**config.mk**
```make
export PLATFORM = ihp-sg13g2
export DESIGN_NAME = apb_master_arbiter
export DESIGN_NICKNAME = d
export VERILOG_FILES = /design/src/rtl/apb_master_arbiter.sv
export SDC_FILE = /design/constraint.sdc
export NUM_CORES = 1
export LEC_CHECK = 0
export BUFFER_PORTS_ARGS = -buffer_cell sg13g2_buf_2
export CAP_MARGIN = 20
export CORE_ASPECT_RATIO = 1.4
export CORE_MARGIN = 20
export CORE_UTILIZATION = 49
export DETAILED_ROUTE_END_ITERATION = 16
export PLACE_DENSITY = 0.88
export RECOVER_POWER = 100
export SLEW_MARGIN = 0
export SYNTH_ARGS = -nofsm -noshare
export SYNTH_HDL_FRONTEND = slang
export SYNTH_SLANG_ARGS = --single-unit
export TNS_END_PERCENT = 10
```
**constraint.sdc**
```tcl
create_clock -name pclk -period 1.6 [get_ports pclk]
set_clock_uncertainty 0.1 [all_clocks]
set_input_delay 0.48 -clock pclk [delete_from_list [all_inputs] [get_ports pclk]]
set_output_delay 0.48 -clock pclk [all_outputs]
set_load 0.02 [all_outputs]
```
**src/rtl/apb_master_arbiter.sv**
```systemverilog
// Two-client APB master with round-robin arbitration, wait-state handling and
// a timeout abort for slaves that never raise pready.
module apb_master_arbiter #(
  parameter int ADDR_W  = 32,
  parameter int DATA_W  = 32,
  parameter int TIMEOUT = 16
) (
  input  logic                pclk,
  input  logic                preset,
  input  logic [1:0]          req_valid,
  input  logic [1:0]          req_write,
  input  logic [2*ADDR_W-1:0] req_addr,
  input  logic [2*DATA_W-1:0] req_wdata,
  output logic [1:0]          req_done,
  output logic                req_err,
  output logic [DATA_W-1:0]   req_rdata,
  output logic                psel,
  output logic                penable,
  output logic                pwrite,
  output logic [ADDR_W-1:0]   paddr,
  output logic [DATA_W-1:0]   pwdata,
  input  logic [DATA_W-1:0]   prdata,
  input  logic                pready
);

  typedef enum logic [1:0] {S_IDLE, S_SETUP, S_ACCESS, S_DONE} state_t;

  localparam int CNT_W = (TIMEOUT > 0) ? $clog2(TIMEOUT + 1) : 1;

  state_t              r_state;
  state_t              w_next;
  logic [CNT_W-1:0]    r_cnt;
  logic                r_rr;
  logic                r_grant;
  logic                w_grant;
  logic                w_timeout;
  logic                w_psel_d;
  logic                w_penable_d;
  logic [1:0]          w_done_d;
  logic                w_write;
  logic [ADDR_W-1:0]   w_addr;
  logic [DATA_W-1:0]   w_wdata;

  // Both valid: rr decides; otherwise the only valid client wins.
  always_comb begin
    w_grant = (&req_valid) ? r_rr : req_valid[1];
    w_write = w_grant ? req_write[1] : req_write[0];
    w_addr  = w_grant ? req_addr[2*ADDR_W-1:ADDR_W] : req_addr[ADDR_W-1:0];
    w_wdata = w_grant ? req_wdata[2*DATA_W-1:DATA_W] : req_wdata[DATA_W-1:0];
  end

  // Fires on the ACCESS cycle whose stall would make the count reach TIMEOUT.
  assign w_timeout = (TIMEOUT > 0) && !pready && (r_cnt == CNT_W'(TIMEOUT - 1));

  always_ff @(posedge pclk) begin
    if (preset) r_state <= S_IDLE;
    else        r_state <= w_next;
  end

  always_comb begin
    // NOTE: default first so every path assigns w_next and no latch is inferred.
    w_next = r_state;
    case (r_state)
      S_IDLE:   if (|req_valid) w_next = S_SETUP;
      S_SETUP:  w_next = S_ACCESS;
      S_ACCESS: if (pready || w_timeout) w_next = S_DONE;
      S_DONE:   w_next = S_IDLE;
      default:  w_next = S_IDLE;
    endcase
  end

  // Outputs are computed from the next state so the registered copies line up
  // with the state they belong to.
  always_comb begin
    w_psel_d    = (w_next == S_SETUP) || (w_next == S_ACCESS);
    w_penable_d = (w_next == S_ACCESS);
    w_done_d    = 2'b00;
    if (w_next == S_DONE) w_done_d = r_grant ? 2'b10 : 2'b01;
  end

  always_ff @(posedge pclk) begin
    if (preset) begin
      psel      <= 1'b0;
      penable   <= 1'b0;
      pwrite    <= 1'b0;
      paddr     <= '0;
      pwdata    <= '0;
      req_done  <= 2'b00;
      req_err   <= 1'b0;
      req_rdata <= '0;
      r_rr      <= 1'b0;
      r_grant   <= 1'b0;
      r_cnt     <= '0;
    end else begin
      // NOTE: non-blocking assignments keep every register sampling pre-edge values.
      psel     <= w_psel_d;
      penable  <= w_penable_d;
      req_done <= w_done_d;

      if (r_state == S_IDLE && w_next == S_SETUP) begin
        r_grant <= w_grant;
        r_rr    <= ~w_grant;
        pwrite  <= w_write;
        paddr   <= w_addr;
        pwdata  <= w_wdata;
      end

      if (r_state == S_SETUP)
        r_cnt <= '0;
      else if (r_state == S_ACCESS && !pready)
        r_cnt <= r_cnt + 1'b1;

      if (r_state == S_ACCESS && w_next == S_DONE) begin
        req_err   <= !pready;
        req_rdata <= (pready && !pwrite) ? prdata : '0;
      end
    end
  end

endmodule

```
==> results of run 1 <==
[through the flow]
step | area (sq um) | std cells
5_1_grt | 13500 | 925
3_3_place_gp | 12990 | 907
3_5_place_dp | 12990 | 907
6_report | 13500 | 925
4_1_cts | 13740 | 925
2_1_floorplan | 10770 | 613
[worst min-delay path by stage]
stage	from	end	slack, ns	depth (start not counted)
floorplan	r_grant$_SDFFE_PP0P_	req_done[0]$_SDFF_PP0_	0.14	1
global placement	r_grant$_SDFFE_PP0P_	req_done[0]$_SDFF_PP0_	0.15	1
CTS	r_grant$_SDFFE_PP0P_	req_done[0]$_SDFF_PP0_	0.16	1
global route	r_grant$_SDFFE_PP0P_	req_done[0]$_SDFF_PP0_	0.18	1
detailed placement	r_grant$_SDFFE_PP0P_	req_done[0]$_SDFF_PP0_	0.15	1
finish	r_grant$_SDFFE_PP0P_	req_done[0]$_SDFF_PP0_	0.15	1
[state kept, by name (all words and copies together), names as in the netlist]
signal / flops
paddr: 32
pwdata: 32
req_rdata: 32
r_cnt: 5
r_state: 2
req_done: 2
penable: 1
psel: 1
pwrite: 1
r_grant: 1
r_rr: 1
req_err: 1
[per-layer routing]
layer	GRT usage [%]	routed length, um	vias up	share of wire [%]
Metal1	-	-	2580	-
Metal2	24.83	12500	2111	51
Metal3	15.29	11020	113	45
Metal4	0.06910	921	0	3.8
Metal5	0	0	-	0
[synth_stat cells, types with 2 or more instances]
library cell / n / area share [%]
sg13g2_nand2_1: 68 / 5.0
sg13g2_inv_1: 3 / 0.16
sg13g2_nand2b_1: 5 / 0.45
sg13g2_nor3_2: 2 / 0.33
sg13g2_a21o_1: 2 / 0.25
sg13g2_buf_1: 8 / 0.58
sg13g2_a21oi_2: 41 / 6.0
sg13g2_nor3_1: 4 / 0.36
sg13g2_dfrbpq_1: 111 / 55
sg13g2_nor2_1: 4 / 0.29
sg13g2_buf_16: 7 / 3.2
sg13g2_and2_1: 35 / 3.2
sg13g2_mux2_1: 32 / 5.8
sg13g2_buf_8: 9 / 2.1
sg13g2_xor2_1: 2 / 0.29
sg13g2_buf_2: 11 / 1.0
sg13g2_or3_1: 2 / 0.25
sg13g2_nor2b_1: 36 / 3.3
sg13g2_o21ai_1: 3 / 0.27
sg13g2_buf_4: 9 / 1.3
sg13g2_nand3_1: 2 / 0.18
sg13g2_a21oi_1: 33 / 3.0
sg13g2_a22oi_1: 66 / 7.2
[layout make-up]
| class | count | area [sq um] | area share [%] |
|---|---|---|---|
| Timing Repair Buffer | 338 | 2796 | 20.72 |
| Sequential cell | 111 | 5438 | 40.29 |
| Clock inverter | 1 | 5.443 | 0.04033 |
| Inverter | 3 | 16.33 | 0.1210 |
| Multi-Input combinational cell | 344 | 3685 | 27.31 |
| Tie cell | 111 | 805.6 | 5.969 |
| Clock buffer | 17 | 749.3 | 5.553 |
[power by group through the flow]
stage               registers (W)  clock network (W)  logic, W
floorplan                 0.00422                  0  0.000584
global placement          0.00412                  0  0.000981
global route              0.00410            0.00239   0.00103
finish                    0.00409            0.00225  0.000942
detailed placement        0.00413                  0  0.000995
CTS                       0.00409            0.00230  0.000999
[worst max-delay path, delay by kind of cell, from the launching register on]
| kind | cells | cell delay, ns |
|---|---|---|
| and+or+nand+nor | 2 | 0.33 |
| DFF | 1 | 0.22 |
| AOI/OAI and AO/OA | 2 | 0.20 |
| buffers and inverters | 2 | 0.41 |
[placed cells by master, fill, tap and decap left out]
master           Yosys  final
sg13g2_o21ai_1       3      3
sg13g2_nor2_1        4      5
sg13g2_inv_1         3      4
sg13g2_tiehi         1    111
sg13g2_a21oi_2      41     41
sg13g2_nor4_2        1      1
sg13g2_a22oi_1      66     66
sg13g2_buf_4         9      1
sg13g2_and2_1       35     35
sg13g2_buf_16        7     16
sg13g2_nand3b_1      1      1
sg13g2_and3_1        1      1
sg13g2_dfrbpq_1    111    111
sg13g2_nand2_1      68     68
sg13g2_or3_1         2      2
sg13g2_a21o_1        2      2
sg13g2_a21oi_1      33     33
sg13g2_nand2_2       1      1
sg13g2_nand2b_1      5      5
sg13g2_nand4_1       1      1
sg13g2_nand3_1       2      2
sg13g2_xor2_1        2      2
sg13g2_nor3_1        4      4
sg13g2_buf_8         9      2
sg13g2_buf_2        11    176
sg13g2_mux2_1       32     32
sg13g2_nor3_2        2      2
sg13g2_buf_1         8    160
sg13g2_nor2b_1      36     37
[cell families after synthesis]
logic type                count (synthesis)  synth area share (%)
AOI/OAI and AO/OA                       145                 16.68
DFF                                     111                 54.54
buffers and inverters                    47                 8.372
other                                     1               0.07280
xor gates and xnor gates                  2                0.2912
muxes                                    32                 5.824
and+or+nand+nor                         165                 14.21
==> reports/summary.log, run 1 <==
[run_status] outcome complete, but fails checks
[run_status] violated checks max-fanout violations
[grt] pin count of the biggest net entering global routing 17
[synth] synth unique cells 31
[pwr] maximum resistive drop on vdd 0.01003 V
[die] Floorplan Core Area 19500 sq um
[sta] pins over their fanout limit 1
[setup_path] Worst Path Max Fanout 8
[pwr] Psw 0.001377 W
[synth] primary flip-flop cell chosen by synthesis mapping sg13g2_dfrbpq_1
[placement] final weighted congestion of routability-driven global placement 0.6331
[setup_path] reg-to-reg startpoint r_state[1]$_SDFF_PP0_
[grt] total gr overflow 0
[layout] Finished Core Util 69.19%
[synth] number of synthesized register bits 111
[clocking] CTS-repair resized insts 0
[clocking] clock network latency to the later pin of the worst-skew pair 0.29 ns
[routing] total iterations of the first detailed-routing run 4
[pwr] total power density per cell area 539.8 nW/um^2
[sta] timing-limited maximum frequency 723.8 MHz
[routing] wire length per cell 26.43 um
[min_path] path class of the lowest-slack min-delay path flip-flop to flip-flop
[layout] net total in the final layout 1093
[clocking] TritonCTS clock tree built
[routing] vias post-DR 4804
[layout] Layout Area Growth over Synthesis 35.33%
[flow_run] reported max-cap violation count 0
[pwr] Int Power 0.005908 W
[pwr] Final Total Pwr 0.007285 W
[pwr] relative contribution of sequential cells to total power 56.2%
[setup_path] data arrival time at the worst-slack endpoint 1.45 ns
[die] initial core utilization 51.13%
[sta] Rel. slew slack 89.91%
[routing] antenna-violating nets left 0
[setup_path] R2R Path End pwdata[30]$_SDFFE_PP0P_
[clocking] number of buffers on the longest clock path 2
[clocking] Root Buffer Master sg13g2_buf_8
[setup_path] critical setup path kind flip-flop to flip-flop
[sta] smallest hold slack 0.1549 ns
[sta] Finish-stage setup viols 0
[setup_path] critical path startpoint r_state[1]$_SDFF_PP0_
[routing] starting DRC count in detailed routing 223
[setup_path] kind of end point of the critical path flip-flop
[sta] final setup slack of the worst path 0.2185 ns
[die] I/O pins 269
[routing] vias per cell 5.194
[sta] period utilisation layout 86.34%
[clocking] level count of the clock H-tree 4
[sta] setup repair after global routing missed its margin false
[grt] antenna violations before repair 0
[setup_path] crit path launch type flip-flop
[routing] number of design rule violations left after detail routing 0
[grt] wire length of the first global-routing pass 36190 um
[sta] slew at the pin closest to its max-slew limit 0.2529 ns
[setup_path] critical path cell sequence nor2_1 > and3_1 > buf_1 > buf_1 > a22oi_1 > a21oi_2
[sta] final sum of negative setup slack 0 ns
[grt] via count of the first global-routing pass 5033
[synth] cell count after synthesis 503
[setup_path] worst setup path endpoint pwdata[30]$_SDFFE_PP0P_
[synth] sequential fraction of the synthesis area 54.54%
[pwr] Sw Share 18.90%
[clocking] CTS Buf Count 17
[die] width of the chip 160.6 um
[setup_path] CP required 1.67 ns
[die] standard-cell rows 43
[die] num tapcells 0
[setup_path] cell occurring most often along the worst timing path sg13g2_buf_1
[setup_path] Register-to-Register Setup Slack 0.22 ns
[setup_path] Register-to-Register Path Depth 6
[layout] layout filler cell count 978
[synth] Post-Syn Area per Cell 19.82 sq um
[pwr] Comb power frac 12.9%
[synth] number of warnings issued by yosys 1
[sta] number of max-slew violations in the final report 0
[sta] post-layout minimum cycle time 1.382 ns
[sta] Hold Fails Final Rpt 0
[layout] share of layout cells above drive strength 1 25.95%
[clocking] clock transition time at the flip-flop clock pins of the worst setup and hold paths 0.03 ns
[routing] final WL 24440 um
[clocking] quantity of hold-fixing buffers added after cts 0
[setup_path] Critical-path top delay cell sg13g2_dfrbpq_1
[die] area of the die 33520 sq um
[pwr] Leak Pwr 456.4 nW
[setup_path] worst stage delay on the critical path 0.22 ns
[grt] global-route usage over all layers 9.741%
[placement] number of port buffers 268
[die] Vert. Die Dim 208.8 um
[clocking] setup repair bufs after CTS 0
[pwr] part of the total power dissipated in the clock network 30.9%
[layout] antenna fix cells 0
[clocking] sinks on the clock net 111
[placement] HPWL after detailed placement 20780 um
[placement] worst setup timing slack at the placement stage 0.02988 ns
[synth] Post-Syn Area 9972 sq um
Power figures use the tool's default switching activity.
==> run 2, diff against run 1 <==
PLACE_DENSITY = 0.78   (was 0.88)
==> run 2 against run 1 <==
Effect of this change:
- the flow still finishes with violations (max-fanout violations)
- largest cell class unchanged
- via count increased by 1.2%
- routed wire length up 2.2%
- die area stayed put
- setup slack gained 0.016 ns
- utilization is 0.40 points higher
- sequential power about the same
- sequential share of layout area fell by 0.23 points
- combinational power increased by 3.1%
- flip-flop and latch count unchanged
==> reports/summary.log, run 2 (synthesis gave the netlist of run 1 again) <==
[layout] largest registers in the final layout paddr (32), pwdata (32), req_rdata (32)
[setup_path] crit path launch type flip-flop
[die] initial core utilization 51.13%
[pwr] Leak Pwr 458.2 nW
[clocking] CTS Buf Count 17
[min_path] critical hold path startpoint r_grant$_SDFFE_PP0P_
[grt] global-route usage over all layers 9.960%
[placement] HPWL after detailed placement 21240 um
[setup_path] Worst Path Max Fanout 7
[min_path] path class of the lowest-slack min-delay path flip-flop to flip-flop
[placement] final weighted congestion of routability-driven global placement 0.6317
[sta] Finish-stage setup viols 0
[routing] number of design rule violations left after detail routing 0
[clocking] clock transition time at the flip-flop clock pins of the worst setup and hold paths 0.03 ns
[layout] layout filler cell count 951
[routing] wire length per cell 27.09 um
[clocking] Root Buffer Master sg13g2_buf_8
[routing] final WL 24980 um
[clocking] TritonCTS clock tree built
[setup_path] reg-to-reg startpoint r_state[0]$_SDFF_PP0_
[setup_path] data arrival time at the worst-slack endpoint 1.44 ns
[die] width of the chip 160.6 um
[sta] Rel. slew slack 89.66%
[sta] smallest hold slack 0.1546 ns
[die] area of the die 33520 sq um
[clocking] clock network latency to the later pin of the worst-skew pair 0.30 ns
[grt] via count of the first global-routing pass 5106
[placement] area after detailed placement 13040 sq um
[setup_path] critical setup path kind flip-flop to flip-flop
[grt] total gr overflow 0
[pwr] maximum resistive drop on vdd 0.009140 V
[layout] Layout Area Growth over Synthesis 36.12%
[die] num tapcells 0
[sta] pins over their fanout limit 1
[grt] wire length of the first global-routing pass 37140 um
[grt] Metal2 Usage GRT 26.02%
[sta] post-layout minimum cycle time 1.365 ns
[sta] slew at the pin closest to its max-slew limit 0.2592 ns
[routing] antenna-violating nets left 0
[routing] starting DRC count in detailed routing 299
[clocking] quantity of hold-fixing buffers added after cts 0
[clocking] sinks on the clock net 111
[run_status] outcome complete, but fails checks
[clocking] CTS-repair resized insts 0
[layout] share of layout cells above drive strength 1 26.36%
[die] Floorplan Core Area 19500 sq um
[setup_path] R2R Path End req_rdata[25]$_SDFFE_PP0P_
[sta] Hold Fails Final Rpt 0
[placement] number of port buffers 268
[die] I/O pins 269
[layout] Finished Core Util 69.59%
[sta] setup repair after global routing missed its margin false
[layout] antenna fix cells 0
[grt] GR peak layer Metal2
[sta] timing-limited maximum frequency 732.4 MHz
[setup_path] CP required 1.68 ns
[die] standard-cell rows 43
[layout] Finished Cell Area 13570 sq um
[sta] number of max-slew violations in the final report 0
[clocking] number of buffers on the longest clock path 2
[clocking] level count of the clock H-tree 4
[run_status] violated checks max-fanout violations
[pwr] total power density per cell area 539.5 nW/um^2
[min_path] number of stages on the worst hold path 1
[layout] leading cell type in the layout, fill and taps excluded sg13g2_buf_2
[grt] Metal4 global-route usage 0%
[grt] pin count of the biggest net entering global routing 17
[layout] net total in the final layout 1090
[grt] Metal3 track demand over resource in global routing 15.22%
[clocking] setup repair bufs after CTS 0
[grt] antenna violations before repair 0
[setup_path] kind of end point of the critical path flip-flop
[routing] total iterations of the first detailed-routing run 4
[setup_path] critical path startpoint r_state[0]$_SDFF_PP0_
[setup_path] Register-to-Register Path Depth 6
[sta] final sum of negative setup slack 0 ns
[min_path] hold worst-path end req_done[0]$_SDFF_PP0_
[flow_run] reported max-cap violation count 0
[setup_path] Register-to-Register Setup Slack 0.23 ns
[die] Vert. Die Dim 208.8 um
[routing] vias per cell 5.275
[layout] most frequent cells in the layout sg13g2_buf_2, sg13g2_buf_1, sg13g2_dfrbpq_1, sg13g2_tiehi, sg13g2_nand2_1
[sta] period utilisation layout 85.34%
[routing] vias post-DR 4864
==> run 2: cell type report <==
cell class	instances	area, sq um	share of cell area [%]
tie	111	805.6	5.935
clock buffer	17	749.3	5.521
multi-input combinational	344	3680	27.11
timing repair buffer	335	2879	21.21
clock inverter	1	5.443	0.04010
inverter	3	16.33	0.1203
sequential	111	5438	40.06
==> run 2: stage by stage <==
step / setup slack (ns) / total power (W) / instances
2_1_floorplan: 0.3146 / 0.004800 / 613
3_3_place_gp: 0.08452 / 0.005114 / 904
3_5_place_dp: 0.05093 / 0.005143 / 904
4_1_cts: 0.2943 / 0.007409 / 922
5_1_grt: 0.09420 / 0.007547 / 922
6_report: 0.2346 / 0.007323 / 922
==> run 2: worst max-delay path by stage <==
stage	end	slack, ns	cells past startpoint
floorplan	paddr[0]$_SDFFE_PP0P_	0.31	6
global placement	pwdata[8]$_SDFFE_PP0P_	0.08	7
global route	paddr[20]$_SDFFE_PP0P_	0.09	6
detailed placement	paddr[20]$_SDFFE_PP0P_	0.05	7
CTS	paddr[20]$_SDFFE_PP0P_	0.29	6
finish	req_rdata[25]$_SDFFE_PP0P_	0.23	6
==> run 2: power breakdown <==
part / internal, W / switching, W
registers: 0.00402 / 0.0000761
logic: 0.000409 / 0.000562
clock network: 0.00150 / 0.000757
==> run 2: worst max-delay path, cell delays in order (launching register included) <==
cell and delay [ns]:
sg13g2_dfrbpq_1 0.21, sg13g2_buf_1 0.15, sg13g2_nor2b_1 0.10, sg13g2_o21ai_1 0.10, sg13g2_buf_1 0.22, sg13g2_buf_1 0.17, sg13g2_mux2_1 0.19
==> run 2: metal layers <==
metal   part of all wire, %  wire length [um]
Metal2                   53             13250
Metal5                    0                 0
Metal3                   45             11140
Metal4                  2.3               582
==> run 3, diff against run 2 <==
CORE_UTILIZATION = 44   (was 49)
GPL_TIMING_DRIVEN = 0   (was unset)
PLACE_DENSITY = 0.74   (was 0.78)
clock period = 1.25 ns   (was 1.6 ns; I/O delays follow)
==> run 3 against run 2 <==
Effect of this change:
- the flow still finishes with violations (max-fanout violations)
- flip-flop and latch count unchanged
- register-to-register slack worse by 0.20 ns
- routed wire length increased by 11%
- cell count is 4.4% higher
- worst hold slack lost 0.011 ns
- first-iteration DRC count shrank 27%
- global-route usage increased by 0.059 points
- setup slack worse by 0.20 ns
- sequential power rose by 28%
- critical path depth is 2 higher
- sequential share of layout area is 3.8 points lower
==> reports/summary.log, run 3 (synthesis gave the netlist of run 1 again) <==
[sta] number of max-slew violations in the final report 0
[routing] number of design rule violations left after detail routing 0
[flow_run] reported max-cap violation count 0
[clocking] CTS Buf Count 17
[sta] smallest hold slack 0.1433 ns
[sta] slew at the pin closest to its max-slew limit 0.1751 ns
[grt] total gr overflow 0
[sta] timing-limited maximum frequency 824.8 MHz
[layout] antenna fix cells 0
[layout] net total in the final layout 1131
[sta] setup repair after global routing missed its margin true
[placement] HPWL after detailed placement 22620 um
[setup_path] CP required 1.33 ns
[routing] vias post-DR 5100
[routing] starting DRC count in detailed routing 217
[grt] global-route usage over all layers 10.02%
[die] num tapcells 0
[grt] antenna violations before repair 0
[routing] vias per cell 5.296
[setup_path] data arrival time at the worst-slack endpoint 1.29 ns
[routing] total iterations of the first detailed-routing run 4
[layout] Finished Cell Area 15010 sq um
[placement] final weighted congestion of routability-driven global placement 0.6251
[min_path] number of stages on the worst hold path 3
[pwr] Leak Pwr 573.8 nW
[sta] final sum of negative setup slack 0 ns
[layout] Finished Core Util 68.13%
[setup_path] critical path cell sequence nand2_2 > nor3_2 > o21ai_1 > buf_4 > buf_16 > buf_8 > buf_8 > mux2_1
[layout] multi-input logic area 3736 sq um
[setup_path] kind of end point of the critical path flip-flop
[sta] post-layout minimum cycle time 1.212 ns
[run_status] outcome complete, but fails checks
[setup_path] critical setup path kind flip-flop to flip-flop
[setup_path] crit path launch type flip-flop
[routing] final WL 27610 um
[placement] Cells after DPL 922
[sta] Finish-stage setup viols 0
[placement] number of port buffers 267
[die] width of the chip 167.2 um
[clocking] level count of the clock H-tree 4
[setup_path] cell occurring most often along the worst timing path sg13g2_buf_8
[routing] wire length per cell 28.67 um
[setup_path] Critical-path top delay cell sg13g2_dfrbpq_2
[pwr] total power density per cell area 659.4 nW/um^2
[sta] Rel. slew slack 93.02%
[layout] Layout Area Growth over Synthesis 50.55%
[setup_path] Worst Path Max Fanout 8
[sta] period utilisation layout 96.99%
[sta] pins over their fanout limit 1
[routing] antenna-violating nets left 0
[routing] Metal3 wire len 11690 um
[clocking] clock network latency to the later pin of the worst-skew pair 0.30 ns
[sta] Hold Fails Final Rpt 0
[pwr] maximum resistive drop on vdd 0.02944 V
[clocking] number of buffers on the longest clock path 2
[setup_path] Register-to-Register Path Depth 8
[run_status] violated checks max-fanout violations
[die] standard-cell rows 46
[die] I/O pins 269
[layout] FF+latch area 5450 sq um
[die] Floorplan Core Area 22030 sq um
[clocking] clock transition time at the flip-flop clock pins of the worst setup and hold paths 0.03 ns
[layout] largest registers in the final layout paddr (32), pwdata (32), req_rdata (32)
[routing] Routed Metal2 length 15220 um
[grt] wire length of the first global-routing pass 40380 um
[min_path] hold worst-path end pwdata[12]$_SDFFE_PP0P_
[setup_path] reg-to-reg startpoint r_cnt[2]$_SDFFE_PP0P_
[setup_path] worst stage delay on the critical path 0.19 ns
[layout] most frequent cells in the layout sg13g2_buf_2, sg13g2_tiehi, sg13g2_dfrbpq_1
[min_path] critical hold path startpoint req_wdata[12]
[layout] share of layout cells above drive strength 1 43.82%
[layout] layout filler cell count 1034
[setup_path] critical path startpoint r_cnt[2]$_SDFFE_PP0P_
[min_path] path class of the lowest-slack min-delay path input port to flip-flop
[placement] area after detailed placement 13500 sq um
[clocking] sinks on the clock net 111
[layout] fin cells 963
[clocking] TritonCTS clock tree built
[clocking] Root Buffer Master sg13g2_buf_8
[die] Vert. Die Dim 218.1 um
[grt] pin count of the biggest net entering global routing 17
[setup_path] R2R Path End req_rdata[22]$_SDFFE_PP0P_
[die] initial core utilization 45.26%
[layout] leading cell type in the layout, fill and taps excluded sg13g2_buf_2
[die] area of the die 36480 sq um
[setup_path] Register-to-Register Setup Slack 0.04 ns
[routing] routed wl Metal4 698 um
[grt] via count of the first global-routing pass 5352
## run 3: area by class of cell
cell class	instances	share of cell area, %
Buffer	41	5.415
Clock buffer	17	4.992
Clock inverter	1	0.03626
Inverter	3	0.1088
Multi-Input combinational cell	344	24.89
Sequential cell	111	36.31
Tie cell	111	5.366
Timing Repair Buffer	335	22.89
## run 3: worst max path at each step
stage                     slack (ns)                    endpoint  cells past startpoint
after floorplan                 0.07       paddr[0]$_SDFFE_PP0P_                      6
after global placement         -0.13      paddr[15]$_SDFFE_PP0P_                      7
after detailed placement       -0.79      paddr[14]$_SDFFE_PP0P_                     11
after CTS                     -0.002  req_rdata[13]$_SDFFE_PP0P_                      7
after global routing           -0.03  req_rdata[15]$_SDFFE_PP0P_                      8
final                           0.04  req_rdata[22]$_SDFFE_PP0P_                      8
## run 3: timing repair
item,in CTS,in global routing
endpoints found under the setup margin,105,94
hold buffers,0,0
pin swaps,23,10
resized for setup,93,26
setup buffers,15,15
## run 3: per-layer routing
layer | global-route usage, % | vias up | share of wire (%)
Metal5 | 0 | - | 0
Metal4 | 0.1472 | 0 | 2.5
Metal3 | 14.92 | 94 | 42
Metal2 | 26.37 | 2350 | 55
Metal1 | - | 2656 | -
## run 3: critical path, delay by kind of cell, from the launching register on
| family | cells | cell delay, ns |
|---|---|---|
| AO/OA/AOI/OAI | 1 | 0.10 |
| flip-flops | 1 | 0.19 |
| buffers and inverters | 4 | 0.34 |
| multiplexers | 1 | 0.14 |
| AND/OR/NAND/NOR | 2 | 0.22 |
## run 3: power by group
| group | switching [W] | internal, W |
|---|---|---|
| combinational | 0.000818 | 0.000912 |
| sequential | 0.0000965 | 0.00515 |
| clock | 0.00100 | 0.00192 |
| total | 0.00192 | 0.00798 |
## run 3: through the flow
stage,setup WS (ns),power [W]
finish,0.03763,0.009899
global route,-0.02673,0.01020
CTS,-0.001757,0.009869
detailed placement,-0.7921,0.006761
global placement,-0.1301,0.006647
floorplan,0.06962,0.006144
